==> config.mk <==
export PLATFORM = asap7
export DESIGN_NAME = alu_rr_scheduler
export DESIGN_NICKNAME = d
export VERILOG_FILES = /design/src/rtl/alu_pkg.sv /design/src/rtl/rr_arbiter.sv /design/src/rtl/alu_rr_scheduler.sv
export SDC_FILE = /design/constraint.sdc
export NUM_CORES = 1
export LEC_CHECK = 0
export BUFFER_PORTS_ARGS = -buffer_cell BUFx2_ASAP7_75t_R
export CAP_MARGIN = 20
export CORE_MARGIN = 1
export CORE_UTILIZATION = 44
export CORNER = WC
export CTS_CLUSTER_SIZE = 20
export DETAILED_ROUTE_END_ITERATION = 8
export GPL_TIMING_DRIVEN = 1
export PLACE_DENSITY = 0.69
export SYNTH_ARGS = -nofsm -noshare
export SYNTH_HDL_FRONTEND = slang
export SYNTH_SLANG_ARGS = --single-unit
==> constraint.sdc <==
# times in ps, capacitances in fF
create_clock -name clk -period 1460 [get_ports clk]
set_clock_uncertainty 10 [all_clocks]
set_input_delay 0 -clock clk [delete_from_list [all_inputs] [get_ports clk]]
set_output_delay 0 -clock clk [all_outputs]
set_load 1 [all_outputs]
==> src/rtl/alu_pkg.sv <==
// Shared opcode, width and ALU evaluation helpers
// for the shared ALU scheduler.
package alu_pkg;

  localparam int DATA_W = 16;

  typedef enum logic [2:0] {
    OP_ADD = 3'b000,
    OP_SUB = 3'b001,
    OP_AND = 3'b010,
    OP_OR  = 3'b011,
    OP_XOR = 3'b100,
    OP_NOT = 3'b101,
    OP_ILL = 3'b110
  } op_e;

  function automatic logic is_legal_op(
    input logic [2:0] op
  );
    return !(op[2] && op[1]);
  endfunction

  // Returns {err, result}; illegal ops give a zero result.
  function automatic logic [DATA_W:0] alu_eval(
    input logic [2:0]        op,
    input logic [DATA_W-1:0] a,
    input logic [DATA_W-1:0] b
  );
    logic [DATA_W-1:0] r;
    r = '0;
    case (op)
      OP_ADD:  r = a + b;
      OP_SUB:  r = a - b;
      OP_AND:  r = a & b;
      OP_OR:   r = a | b;
      OP_XOR:  r = a ^ b;
      OP_NOT:  r = ~a;
      default: r = '0;
    endcase
    return {!is_legal_op(op), r};
  endfunction

endpackage

==> src/rtl/rr_arbiter.sv <==
// Round-robin arbiter: ports req/en in, one-hot gnt
// and gnt_idx out; owns the rotating priority pointer.
module rr_arbiter #(
  parameter  int N_REQ = 4,
  localparam int ID_W  = $clog2(N_REQ)
) (
  input  logic             clk,
  input  logic             rst_n,
  input  logic [N_REQ-1:0] req,
  input  logic             en,
  output logic [N_REQ-1:0] gnt,
  output logic [ID_W-1:0]  gnt_idx
);

  logic [ID_W-1:0] ptr_q, ptr_d;
  logic            found;

  always_comb begin
    int s;
    logic [ID_W-1:0] cand;
    gnt     = '0;
    gnt_idx = '0;
    found   = 1'b0;
    s       = 0;
    cand    = '0;
    for (int k = 0; k < N_REQ; k++) begin
      s = int'(ptr_q) + k;
      if (s >= N_REQ) s = s - N_REQ;
      cand = ID_W'(s);
      if (en && !found && req[cand]) begin
        found     = 1'b1;
        gnt[cand] = 1'b1;
        gnt_idx   = cand;
      end
    end
  end

  always_comb begin
    ptr_d = ptr_q;
    if (found) begin
      if (gnt_idx == ID_W'(N_REQ - 1))
        ptr_d = '0;
      else
        ptr_d = gnt_idx + 1'b1;
    end
  end

  always_ff @(posedge clk or negedge rst_n) begin
    if (!rst_n) ptr_q <= '0;
    else        ptr_q <= ptr_d;
  end

endmodule

==> src/rtl/alu_rr_scheduler.sv <==
// Shares one ALU among N_REQ valid/ready requesters;
// registered response slot with id, result, err, op_count.
module alu_rr_scheduler
  import alu_pkg::*;
#(
  parameter  int N_REQ = 4,
  localparam int ID_W  = $clog2(N_REQ)
) (
  input  logic                    clk,
  input  logic                    rst_n,
  input  logic [N_REQ-1:0]        req_valid,
  output logic [N_REQ-1:0]        req_ready,
  input  logic [3*N_REQ-1:0]      req_opcode,
  input  logic [DATA_W*N_REQ-1:0] req_a,
  input  logic [DATA_W*N_REQ-1:0] req_b,
  output logic                    rsp_valid,
  input  logic                    rsp_ready,
  output logic [ID_W-1:0]         rsp_id,
  output logic [DATA_W-1:0]       rsp_result,
  output logic                    rsp_err,
  output logic [15:0]             op_count
);

  logic              slot_free;
  logic              arb_en;
  logic              any_gnt;
  logic              rsp_take;
  logic [N_REQ-1:0]  gnt;
  logic [ID_W-1:0]   gnt_idx;
  logic [2:0]        op;
  logic [DATA_W-1:0] op_a, op_b;
  logic [DATA_W:0]   alu_out;

  logic              rsp_valid_q, rsp_valid_d;
  logic [ID_W-1:0]   rsp_id_q, rsp_id_d;
  logic [DATA_W-1:0] rsp_result_q, rsp_result_d;
  logic              rsp_err_q, rsp_err_d;
  logic [15:0]       op_count_q, op_count_d;

  assign slot_free = !rsp_valid_q || rsp_ready;
  // Gate with rst_n so no ready leaks out while held in reset.
  assign arb_en    = slot_free && rst_n;
  assign rsp_take  = rsp_valid_q && rsp_ready;

  rr_arbiter #(
    .N_REQ (N_REQ)
  ) u_arb (
    .clk     (clk),
    .rst_n   (rst_n),
    .req     (req_valid),
    .en      (arb_en),
    .gnt     (gnt),
    .gnt_idx (gnt_idx)
  );

  assign req_ready = gnt;
  assign any_gnt   = |gnt;

  always_comb begin
    op   = '0;
    op_a = '0;
    op_b = '0;
    for (int i = 0; i < N_REQ; i++) begin
      if (gnt_idx == ID_W'(i)) begin
        op   = req_opcode[3*i +: 3];
        op_a = req_a[DATA_W*i +: DATA_W];
        op_b = req_b[DATA_W*i +: DATA_W];
      end
    end
    alu_out = alu_eval(op, op_a, op_b);
  end

  always_comb begin
    rsp_valid_d  = rsp_valid_q;
    rsp_id_d     = rsp_id_q;
    rsp_result_d = rsp_result_q;
    rsp_err_d    = rsp_err_q;
    op_count_d   = op_count_q;
    if (rsp_take) begin
      rsp_valid_d = 1'b0;
      if (op_count_q != 16'hFFFF)
        op_count_d = op_count_q + 16'd1;
    end
    if (any_gnt) begin
      rsp_valid_d  = 1'b1;
      rsp_id_d     = gnt_idx;
      rsp_result_d = alu_out[DATA_W-1:0];
      rsp_err_d    = alu_out[DATA_W];
    end
  end

  always_ff @(posedge clk or negedge rst_n) begin
    if (!rst_n) begin
      rsp_valid_q  <= 1'b0;
      rsp_id_q     <= '0;
      rsp_result_q <= '0;
      rsp_err_q    <= 1'b0;
      op_count_q   <= '0;
    end else begin
      rsp_valid_q  <= rsp_valid_d;
      rsp_id_q     <= rsp_id_d;
      rsp_result_q <= rsp_result_d;
      rsp_err_q    <= rsp_err_d;
      op_count_q   <= op_count_d;
    end
  end

  assign rsp_valid  = rsp_valid_q;
  assign rsp_id     = rsp_id_q;
  assign rsp_result = rsp_result_q;
  assign rsp_err    = rsp_err_q;
  assign op_count   = op_count_q;

endmodule

==> results of run 1 <==
cells in the mapped netlist, types with 2 or more instances:
master        n
AND2x2       75
AND3x1       20
AND4x1        7
AND5x1        2
AO211x2       6
AO21x1       75
AO221x1      32
AO22x1        8
AO31x2        6
AO32x1        6
AOI211x1     11
AOI21x1      26
AOI221x1      4
AOI22x1       8
BUFx2        51
BUFx3         2
BUFx6f        2
DFFASRHQNx1  38
FAx1          2
INVx1        57
MAJx2         5
NAND2x1      36
NAND3x1       3
NOR2x1       17
NOR3x1        4
OA211x2      69
OA21x2       50
OA22x2        4
OA33x2        2
OAI21x1      21
OAI22x1       2
OR2x2        12
OR3x1        37
OR4x1        11
OR5x1         9
XNOR2x1       2
XNOR2x2      26
XOR2x2        9
flip-flops by register name, indices dropped and copies added, names as in the netlist:
register / cells
rsp_err: 1
rsp_result: 16
op_count: 16
rsp_valid: 1
u_arb.ptr_q: 2
rsp_id: 2
cell families (layout without fill, tap and decap cells):
kind of cell | after synthesis | count (layout) | synth area share [%]
AOI/OAI and AO/OA | 332 | 332 | 44.3
xor gates and xnor gates | 37 | 37 | 6.65
adders and majority gates | 7 | 7 | 1.19
buffers and inverters | 114 | 271 | 7.67
DFF | 38 | 38 | 16.1
other | 1 | 38 | 0.0488
and+or+nand+nor | 234 | 234 | 24.1
through the flow:
step,std cells,hold slack [ps],setup WS [ps],util (%)
after floorplan,800,-38.2,207,-
after global placement,1046,7.11,212,52.4
after detailed placement,1046,7.44,201,52.4
after CTS,1061,11.7,193,53.2
after global routing,1061,10.5,137,53.2
final,1061,11.4,181,53.2
critical path: stages, from the launching register on:
cell and delay [ps]:
DFFASRHQNx1 165, INVx1 75, OAI21x1 69, AO221x1 74, OA211x2 106, OA21x2 87
AO221x1 67, AND2x2 39, NAND2x1 35, NAND2x1 29, XNOR2x2 60, FAx1 34
INVx1 34, FAx1 49, INVx1 26, AO211x2 39, AO31x2 36, AO21x1 46
AO31x2 38, AO21x1 43, XOR2x2 54, OA21x2 29
worst paths after layout:
| check | depth (start not counted) | endpoint | from | slack, ps |
|---|---|---|---|---|
| max reg2reg | 21 | rsp_result[11] | u_arb.ptr_q[1] | 181 |
| max | 21 | rsp_result[11] | u_arb.ptr_q[1] | 181 |
| min | 5 | u_arb.ptr_q[0] | rst_n | 11 |
| min reg2reg | 1 | rsp_result[3] | rsp_result[3] | 73 |
| min in group clk | 6 | rsp_valid | rsp_ready | 19 |
| max in group asynchronous | 5 | rsp_result[8] | rst_n | 1344 |
per-layer routing:
metal	track usage, %	vias to the layer above
M7	0	-
M6	0	0
M5	2.49	2
M4	4.51	111
M3	19.7	692
M2	26.4	4427
M1	-	3195
layout make-up:
cell class                 instances  area (um^2)  share of cell area, %
tie                               38         1.66                   1.57
tap                              104         3.03                   2.86
sequential                        38         14.4                   13.6
multi-input combinational        610         68.4                   64.5
timing repair buffer             206         15.0                   14.2
clock buffer                       7        0.919                  0.867
inverter                          58         2.58                   2.43
==> summary.txt, run 1 <==
Outcome
  – Run status: finished, final reports clean

Synth
  – Cell area after synthesis: 89.7 um^2
  – Avg Cell Area, Syn: 0.118 um^2
  – Yosys cell types: 44
  – Ys async rst share: 100%
  – Yosys top cell by area: DFFASRHQNx1
  – Cells after Synth: 763
  – #FFs+latches synth: 38
  – Synth Flop Type: DFFASRHQNx1
  – Top cell type's share of synthesized area: 16.1%
  – Synth Warn #: 1
  – Synth area leaders: DFFASRHQNx1 (16%), OA211x2 (9.0%), AND2x2 (7.3%), AO21x1 (7.3%), OA21x2 (5.7%)
  – Post-synthesis sequential area ratio: 16.1%

CTS
  – Post-CTS Resized: 0
  – CTS buffer count: 5
  – Root Driver: BUFx4
  – Clk sinks: 38
  – Post-CTS Hold Buffers: 8
  – # H-tree levels: 2
  – CTS tree: done
  – Clock Latency Late Sink: 82 ps
  – Setup Buffers After CTS: 0
  – Clk slew on worst S/H paths: 38 ps
  – CTS Buffer Depth: 2

Timing
  – Slew Limit Fails: 0
  – Fin. Hold Viols: 0
  – Post-layout minimum cycle time: 1279 ps
  – Setup TNS: 0 ps
  – Relative slew slack: 29.5%
  – Final setup fails: 0
  – Fin crit share: 87.6%
  – RSZ-0062 raised after global routing: no
  – Worst Tran Pin Value: 226 ps
  – Max Freq: 782 MHz

Final layout
  – # fillers: 1,188
  – Ant diodes: 0
  – Post-route cell area: 106 um^2
  – Most common cell after layout, fill and taps aside: BUFx2
  – Commonest cells after routing, fill and taps aside: BUFx2 (206), AND2x2 (75), AO21x1 (75)
  – Nets@finish: 1,106
  – Area Growth Syn to Fin: 18.2%
  – Fraction of layout cells with a size suffix above 1: 50.3%

Place
  – Number of port buffers: 186
  – DP HPWL: 2000 um
  – Placed Area: 104 um^2
  – GP Congestion: 0.606

Detailed routing
  – DRT Pass-1 Iters: 5
  – Via-to-Cell Ratio: 7.94
  – M3 wire len: 1070 um
  – Wl on M2: 917 um
  – M4 WL: 391 um
  – Vias: 8,427
  – Total routed wirelength: 2470 um
  – First-iteration detailed-routing DRC count: 269
  – DR DRC count: 0
  – Antenna Nets Post-Route: 0
  – Avg WL per Cell: 2.33 um

Die
  – Row count: 52
  – Starting Density: 45.0%
  – IO Count: 187
  – Die area: 265 um^2
  – Die height: 16.3 um
  – Core Area: 199 um^2
  – Die Wd: 16.3 um

Critical path
  – Setup crit end kind: flop
  – Critical path class: reg2reg
  – Req. time, crit path: 1504 ps
  – Crit-path max FO: 31
  – CP Data Arrival Time: 1323 ps
  – Setup crit start kind: flop

GRT
  – Global route overflow: 0
  – Largest net degree at the start of global routing: 36
  – First-pass GRT wire length: 3750 um
  – Vias in the first global route: 7,447
  – GRT Resource Usage Total: 10.9%

Job
  – Max Cap Violations: 0

Hold path
  – Hold crit path type: in2async
Power of run 1 is left out: the tool's default activity adds up to more than one toggle a clock period on the data nets, which glitch-free logic cannot reach.
==> inputs of run 2 (changes only) <==
Settings changed: PLACE_DENSITY 0.69 to 0.7, SYNTH_HIERARCHICAL from default to 1, SYNTH_MINIMUM_KEEP_SIZE from default to 0.
==> run 2 against run 1 <==
Net effect:
- fmax is 2.9% lower
- critical path type unchanged
- register-to-register slack worse by 39 ps
- final cell count rose by 0.85%
- critical endpoint is now rsp_result[14]
==> summary.txt, run 2 <==
GRT
  – Global route overflow: 0 (unchanged)
  – Largest net degree at the start of global routing: 63 (was 36)
  – First-pass GRT wire length: 3400 um (was 3750 um)
  – Vias in the first global route: 6,811 (was 7,447)
  – GRT Resource Usage Total: 9.78% (was 10.9%)

Die
  – Core Area: 193 um^2 (was 199 um^2)
  – Die Wd: 16.1 um (was 16.3 um)
  – Row count: 51 (was 52)
  – Die height: 16.1 um (was 16.3 um)
  – Starting Density: 45.1% (was 45.0%)
  – IO Count: 187 (unchanged)
  – Die area: 258 um^2 (was 265 um^2)

Place
  – DP HPWL: 1720 um (was 2000 um)
  – Number of port buffers: 186 (unchanged)
  – GP Congestion: 0.564 (was 0.606)

Synth
  – Most frequent cell after synthesis: INVx1
  – Post-synthesis sequential area ratio: 16.5% (was 16.1%)
  – Avg Cell Area, Syn: 0.114 um^2 (was 0.118 um^2)
  – Cell area after synthesis: 87.2 um^2 (was 89.7 um^2)
  – Top cell type's share of synthesized area: 16.5% (was 16.1%)
  – Synth Warn #: 33 (was 1)
  – Synth top cells by count: INVx1 (96), NAND2x1 (71), AO21x1 (67) (was AND2x2 (75), AO21x1 (75), OA211x2 (69))
  – Ys async rst share: 100% (unchanged)
  – Yosys cell types: 49 (was 44)
  – Synth Flop Type: DFFASRHQNx1 (unchanged)
  – Yosys top cell by area: DFFASRHQNx1 (unchanged)
  – Cells after Synth: 767 (was 763)
  – #FFs+latches synth: 38 (unchanged)
  – Synth area leaders: DFFASRHQNx1 (17%), OA211x2 (8.4%), NAND2x1 (7.1%), AO21x1 (6.7%), XNOR2x2 (5.2%) (was DFFASRHQNx1 (16%), OA211x2 (9.0%), AND2x2 (7.3%), AO21x1 (7.3%), OA21x2 (5.7%))

Timing
  – Fin. Hold Viols: 0 (unchanged)
  – Final setup fails: 0 (unchanged)
  – Relative slew slack: 21.1% (was 29.5%)
  – RSZ-0062 raised after global routing: no (unchanged)
  – Max Freq: 759 MHz (was 782 MHz)
  – Fin crit share: 90.2% (was 87.6%)
  – Slew Limit Fails: 0 (unchanged)
  – Setup TNS: 0 ps (unchanged)
  – Worst Tran Pin Value: 253 ps (was 226 ps)
  – Post-layout minimum cycle time: 1318 ps (was 1279 ps)

CTS
  – Post-CTS Hold Buffers: 8 (unchanged)
  – Clk sinks: 38 (unchanged)
  – CTS buffer count: 5 (unchanged)
  – Clock Latency Late Sink: 82 ps (about the same)
  – Root Driver: BUFx4 (unchanged)
  – Clk slew on worst S/H paths: 38 ps (about the same)
  – Post-CTS Resized: 0 (unchanged)
  – Setup Buffers After CTS: 0 (unchanged)
  – # H-tree levels: 2 (unchanged)
  – CTS tree: done (unchanged)
  – CTS Buffer Depth: 2 (unchanged)

Critical path
  – Reg2reg end: rsp_result[14] (was rsp_result[11])
  – Worst-case reg-to-reg path depth: 19 (was 21)
  – Setup crit start kind: flop (unchanged)
  – Critical path class: reg2reg (unchanged)
  – Crit-path max FO: 43 (was 31)
  – Req. time, crit path: 1528 ps (was 1504 ps)
  – CP peak stage delay: 164 ps (was 165 ps)
  – CP Data Arrival Time: 1385 ps (was 1323 ps)
  – Reg2reg setup slack: 142 ps (was 181 ps)
  – Critical path's slowest cell: DFFASRHQNx1 (unchanged)
  – Setup crit end kind: flop (unchanged)
  – Crit path top cell by count: OA211x2 (was INVx1)
  – RR Startpoint: u_arb/ptr_q[0] (was u_arb.ptr_q[1])
  – Crit-path cells: INVx2 > OA211x2 > OA21x2 > AND2x2 > OA21x2 > AO221x2 > BUFx3 > NAND2x1 > OA211x2 > OA222x2 > AND4x1 > AO21x1 > XNOR2x1 > XOR2x2 > OA211x2 > AND2x2 > OA211x2 > OR4x1 > AND3x2 (was INVx1 > OAI21x1 > AO221x1 > OA211x2 > OA21x2 > AO221x1 > AND2x2 > NAND2x1 > NAND2x1 > XNOR2x2 > FAx1 > INVx1 > FAx1 > INVx1 > AO211x2 > AO31x2 > AO21x1 > AO31x2 > AO21x1 > XOR2x2 > OA21x2)

Detailed routing
  – Total routed wirelength: 2120 um (was 2470 um)
  – DR DRC count: 0 (unchanged)
  – Antenna Nets Post-Route: 0 (unchanged)
  – DRT Pass-1 Iters: 4 (was 5)
  – First-iteration detailed-routing DRC count: 188 (was 269)
  – Via-to-Cell Ratio: 7.03 (was 7.94)
  – Vias: 7,526 (was 8,427)
  – Avg WL per Cell: 1.98 um (was 2.33 um)

Final layout
  – Layout Utilization: 53.1% (was 53.2%)
  – Nets@finish: 1,115 (was 1,106)
  – Most common cell after layout, fill and taps aside: BUFx2 (unchanged)
  – # fillers: 1,121 (was 1,188)
  – Fraction of layout cells with a size suffix above 1: 48.9% (was 50.3%)
  – Ant diodes: 0 (unchanged)
  – Commonest cells after routing, fill and taps aside: BUFx2 (198), INVx1 (96), NAND2x1 (71) (was BUFx2 (206), AND2x2 (75), AO21x1 (75))
  – Area Growth Syn to Fin: 17.7% (was 18.2%)

Job
  – Max Cap Violations: 0 (unchanged)

Hold path
  – Hold crit path type: in2async (unchanged)

Outcome
  – Run status: finished, final reports clean (unchanged)
==> run 2: changes by cell type in the layout (fill, tap and decap cells not counted), sizes merged, moves of 14 or more <==
cell / change
INV: +44
OR2: +34
OR3: -17
AO221: -25
OA21: -14
AND2: -27
NAND2: +35
==> run 2: cells by family after synthesis <==
| logic type | after synthesis | synth area share [%] |
|---|---|---|
| XOR/XNOR | 46 | 8.60 |
| AO/OA/AOI/OAI | 264 | 35.3 |
| flip-flops | 38 | 16.5 |
| adder cells (fa/ha/maj) | 11 | 1.74 |
| AND/OR/NAND/NOR | 263 | 27.4 |
| other | 2 | 0.100 |
| buffers and inverters | 143 | 10.4 |
==> run 2: worst max path at each step <==
stage                              start              to  slack (ps)  cells after the start
after floorplan           u_arb/ptr_q[0]   rsp_result[8]         367                     23
after global placement    u_arb/ptr_q[0]  rsp_result[14]         168                     19
after detailed placement  u_arb/ptr_q[0]  rsp_result[14]         153                     19
after CTS                 u_arb/ptr_q[0]  rsp_result[14]         146                     19
after global routing      u_arb/ptr_q[0]  rsp_result[14]          97                     19
final                     u_arb/ptr_q[0]  rsp_result[14]         142                     19
==> run 2: per-stage QoR <==
| stage | worst slack, ps | instance area (um^2) | hold WS [ps] | instances |
|---|---|---|---|---|
| after floorplan | 367 | 88.8 | -38.2 | 803 |
| after global placement | 168 | 101 | 0.253 | 1054 |
| after detailed placement | 153 | 101 | 0.0576 | 1054 |
| after CTS | 146 | 103 | 1.71 | 1070 |
| after global routing | 97.3 | 103 | 2.72 | 1070 |
| final | 142 | 103 | 1.03 | 1070 |
==> run 2: per-layer routing <==
layer  up-vias  GRT usage, %  routed length (um)
M1        3008             -                   -
M2        3881          24.2                 819
M3         565          17.6                 925
M4          72          4.01                 304
M5           0          2.16                  68
M6           0             0                   0
M7           -             0                   0
==> run 2: area by class of cell <==
class	count	area, um^2	area share [%]
inverter	99	4.43	4.32
tap	102	2.97	2.90
sequential	38	14.4	14.0
clock buffer	5	0.510	0.497
multi-input combinational	584	63.7	62.1
clock inverter	3	0.248	0.242
tie	38	1.66	1.62
timing repair buffer	201	14.7	14.3
==> run 2: critical path: cells and delay by family (launching register included) <==
family                 cells  cell delay, ps
XOR/XNOR                   2              96
AO/OA/AOI/OAI              9             557
flip-flops                 1             164
AND/OR/NAND/NOR            6             306
buffers and inverters      2             168
Power of run 2 is left out for the same reason.
==> inputs of run 3 (changes only) <==
Settings changed: ABC_AREA from default to 1, PLACE_DENSITY 0.7 to 0.69, SETUP_SLACK_MARGIN from default to 40.0.
==> run 3 against run 2 <==
Net effect:
- sequential share of layout area down 1.3 points
- synthesized cell count rose by 15%
- via count grew 9.8%
- non-clock buffer count up 8
- worst hold slack improved by 0.15 ps
- area after synthesis increased by 11%
- critical path type unchanged
- largest cell class unchanged
- highest routed layer unchanged
==> summary.txt, run 3 <==
Synth
  – Synth top cells by count: INVx1 (154), OAI21x1 (97), AOI21x1 (95) (was INVx1 (96), NAND2x1 (71), AO21x1 (67))
  – Largest family of logic cells by synthesized area: compound AO/OA/AOI/OAI gates (unchanged)
  – Cells after Synth: 884 (was 767)
  – #FFs+latches synth: 38 (unchanged)
  – Adder-cell share of the synthesized area: 0.346% (was 1.74%)
  – Cell area after synthesis: 96.9 um^2 (was 87.2 um^2)
  – Synth Flop Type: DFFASRHQNx1 (unchanged)
  – Post-synthesis sequential area ratio: 14.9% (was 16.5%)
  – Yosys cell types: 41 (was 49)
  – Post-synthesis compound-gate area fraction: 39.3% (was 35.3%)
  – Synth Warn #: 33 (unchanged)
  – Most frequent cell after synthesis: INVx1 (unchanged)
  – Ys async rst share: 100% (unchanged)
  – Simple-Gate Fraction of Synth Area: 28.9% (was 27.4%)
  – Synth area leaders: DFFASRHQNx1 (15%), OAI21x1 (12%), AOI21x1 (11%), NAND2x1 (7.5%), INVx1 (6.9%) (was DFFASRHQNx1 (17%), OA211x2 (8.4%), NAND2x1 (7.1%), AO21x1 (6.7%), XNOR2x2 (5.2%))
  – Avg Cell Area, Syn: 0.110 um^2 (was 0.114 um^2)
  – Top cell type's share of synthesized area: 14.9% (was 16.5%)
  – Yosys top cell by area: DFFASRHQNx1 (unchanged)
  – Post-synthesis xor/xnor area fraction: 3.82% (was 8.60%)

Detailed routing
  – Vias: 8,264 (was 7,526)
  – Total routed wirelength: 2350 um (was 2120 um)
  – Wl on M2: 970 um (was 819 um)
  – M4 WL: 333 um (was 304 um)
  – DRT Pass-1 Iters: 4 (unchanged)
  – DR DRC count: 0 (unchanged)
  – M3 wire len: 1000 um (was 925 um)
  – Via-to-Cell Ratio: 6.84 (was 7.03)
  – Antenna Nets Post-Route: 0 (unchanged)
  – Avg WL per Cell: 1.95 um (was 1.98 um)
  – First-iteration detailed-routing DRC count: 97 (was 188)

Critical path
  – CP peak stage delay: 162 ps (was 164 ps)
  – Critical Path Start: u_arb/ptr_q[1] (was u_arb/ptr_q[0])
  – Critical path's slowest cell: DFFASRHQNx1 (unchanged)
  – RR Startpoint: u_arb/ptr_q[1] (was u_arb/ptr_q[0])
  – Largest delay share family, worst path: simple AND/OR/NAND/NOR gates (was compound AO/OA/AOI/OAI gates)
  – Critical path class: reg2reg (unchanged)
  – Worst Path Buf+Inv: 4 (was 2)
  – CP Data Arrival Time: 1376 ps (was 1385 ps)
  – Crit-path max FO: 14 (was 43)
  – Setup crit start kind: flop (unchanged)
  – Setup crit end kind: flop (unchanged)
  – Req. time, crit path: 1502 ps (was 1528 ps)

CTS
  – CTS buffer count: 5 (unchanged)
  – Clock Latency Late Sink: 83 ps (was 82 ps)
  – CTS tree: done (unchanged)
  – CTS Buffer Depth: 2 (unchanged)
  – Post-CTS Resized: 0 (unchanged)
  – Clk slew on worst S/H paths: 37 ps (was 38 ps)
  – Root Driver: BUFx4 (unchanged)
  – # H-tree levels: 2 (unchanged)
  – Clk sinks: 38 (unchanged)

Die
  – Die Wd: 16.8 um (was 16.1 um)
  – IO Count: 187 (unchanged)
  – Row count: 54 (was 51)
  – Die area: 284 um^2 (was 258 um^2)
  – Core Area: 216 um^2 (was 193 um^2)
  – Die height: 16.8 um (was 16.1 um)
  – Starting Density: 44.9% (was 45.1%)

Timing
  – Setup TNS: 0 ps (unchanged)
  – Fin crit share: 91.4% (was 90.2%)
  – Relative slew slack: 18.8% (was 21.1%)
  – Slew Limit Fails: 0 (unchanged)
  – Post-layout minimum cycle time: 1335 ps (was 1318 ps)
  – Worst Tran Pin Value: 260 ps (was 253 ps)
  – Max Freq: 749 MHz (was 759 MHz)
  – Worst setup margin: 125 ps (was 142 ps)
  – Final setup fails: 0 (unchanged)
  – Fin. Hold Viols: 0 (unchanged)
  – RSZ-0062 raised after global routing: no (unchanged)

GRT
  – Largest net degree at the start of global routing: 47 (was 63)
  – Global route overflow: 0 (unchanged)
  – First-pass GRT wire length: 3730 um (was 3400 um)
  – GRT Resource Usage Total: 9.99% (was 9.78%)
  – Vias in the first global route: 7,496 (was 6,811)

Hold path
  – Hold crit path type: in2reg (was in2async)
  – Min-delay src: req_opcode[1]

Final layout
  – Commonest cells after routing, fill and taps aside: BUFx2 (204), INVx1 (154), OAI21x1 (97) (was BUFx2 (198), INVx1 (96), NAND2x1 (71))
  – Nets@finish: 1,247 (was 1,115)
  – Fraction of layout cells with a size suffix above 1: 30.4% (was 48.9%)
  – Fin cells: 1,208 (was 1,070)
  – Area Growth Syn to Fin: 17.0% (was 17.7%)
  – Most common cell after layout, fill and taps aside: BUFx2 (unchanged)
  – Post-route cell area: 113 um^2 (was 103 um^2)
  – Ant diodes: 0 (unchanged)

Outcome
  – Run status: finished, final reports clean (unchanged)

Place
  – GP Congestion: 0.587 (was 0.564)
  – Number of port buffers: 186 (unchanged)
  – Placed Area: 112 um^2 (was 101 um^2)
  – Placed Cells: 1,187 (was 1,054)
  – Post-place setup slack: 94.4 ps (was 153 ps)
  – DP HPWL: 2020 um (was 1720 um)

Job
  – Max Cap Violations: 0 (unchanged)
-- run 3: cell count changes after synthesis, moves of 26 or more --
cell and delta:
AOI21x1 +76, OAI21x1 +72, OA211x2 -59, INVx1 +58, OR2x2 -44, NOR2x1 +38, XNOR2x2 -27, AOI22x1 +26
-- run 3: kinds of logic (layout without fill, tap and decap cells) --
family | after synthesis | count (layout)
adders and majority gates | 2 | 2
and+or+nand+nor | 281 | 281
AOI/OAI and AO/OA | 330 | 330
buffers and inverters | 208 | 388
xor gates and xnor gates | 23 | 23
DFF | 38 | 38
other | 2 | 38
-- run 3: worst register-to-register path: stages, from the launching register on --
cell and delay (ps):
DFFASRHQNx1 162, XNOR2x1 87, OAI21x1 37, NAND2x1 25, OAI21x1 37, NAND2x1 48
INVx2 19, OAI21x1 29, NAND2x1 71, INVx2 85, NAND2x1 49, OAI21x1 36
NOR2x2 38, NAND2x2 70, NOR2x2 86, AOI21x1 92, INVx3 41, NAND3x1 29
AOI21x1 32, NOR2x2 36, NAND2x1 33, INVx1 27, AOI21x1 21, AND2x2 41
AOI21x1 22, OAI21x1 23, AOI21x1 19
-- run 3: routing by layer --
layer / up-vias / global-route usage, % / part of all wire (%)
M6: 0 / 0 / 0
M3: 543 / 17.7 / 43
M5: 0 / 1.52 / 1.8
M4: 49 / 4.82 / 14
M7: - / 0 / 0
M2: 4347 / 25.1 / 41
M1: 3325 / - / -
-- run 3: path summary, 6_finish.rpt --
check	endpoint	slack, ps	cells past startpoint
worst max-delay path	rsp_result[11]	125	26
worst min-delay path	rsp_err	1	6
worst max register to register	rsp_result[11]	125	26
worst min register to register	rsp_result[1]	72	1
max in group asynchronous	op_count[9]	1349	5
min in group asynchronous	rsp_result[14]	13	5
-- run 3: layout make-up --
cell class	count	area (um^2)
well taps	108	3.15
clock inverters	3	0.248
flip-flops and latches	38	14.4
clock buffers	5	0.510
tie cells	38	1.66
fillers	1224	102
multi-input cells	636	70.2
inverters	171	7.89
repair buffers	209	15.4
-- run 3: metrics by stage --
step	util, %	hold slack, ps
after floorplan	-	-38.2
after global placement	51.7	5.55
after detailed placement	51.7	5.41
after CTS	52.5	1.79
after global routing	52.6	6.85
final	52.6	1.18
-- run 3: timing repair --
action / CTS / global route
setup endpoints to repair: 0 / 7
setup buffers: 0 / 2
hold buffers: 11 / 0
hold endpoints to repair: 14 / 0
Power of run 3 is left out for the same reason.
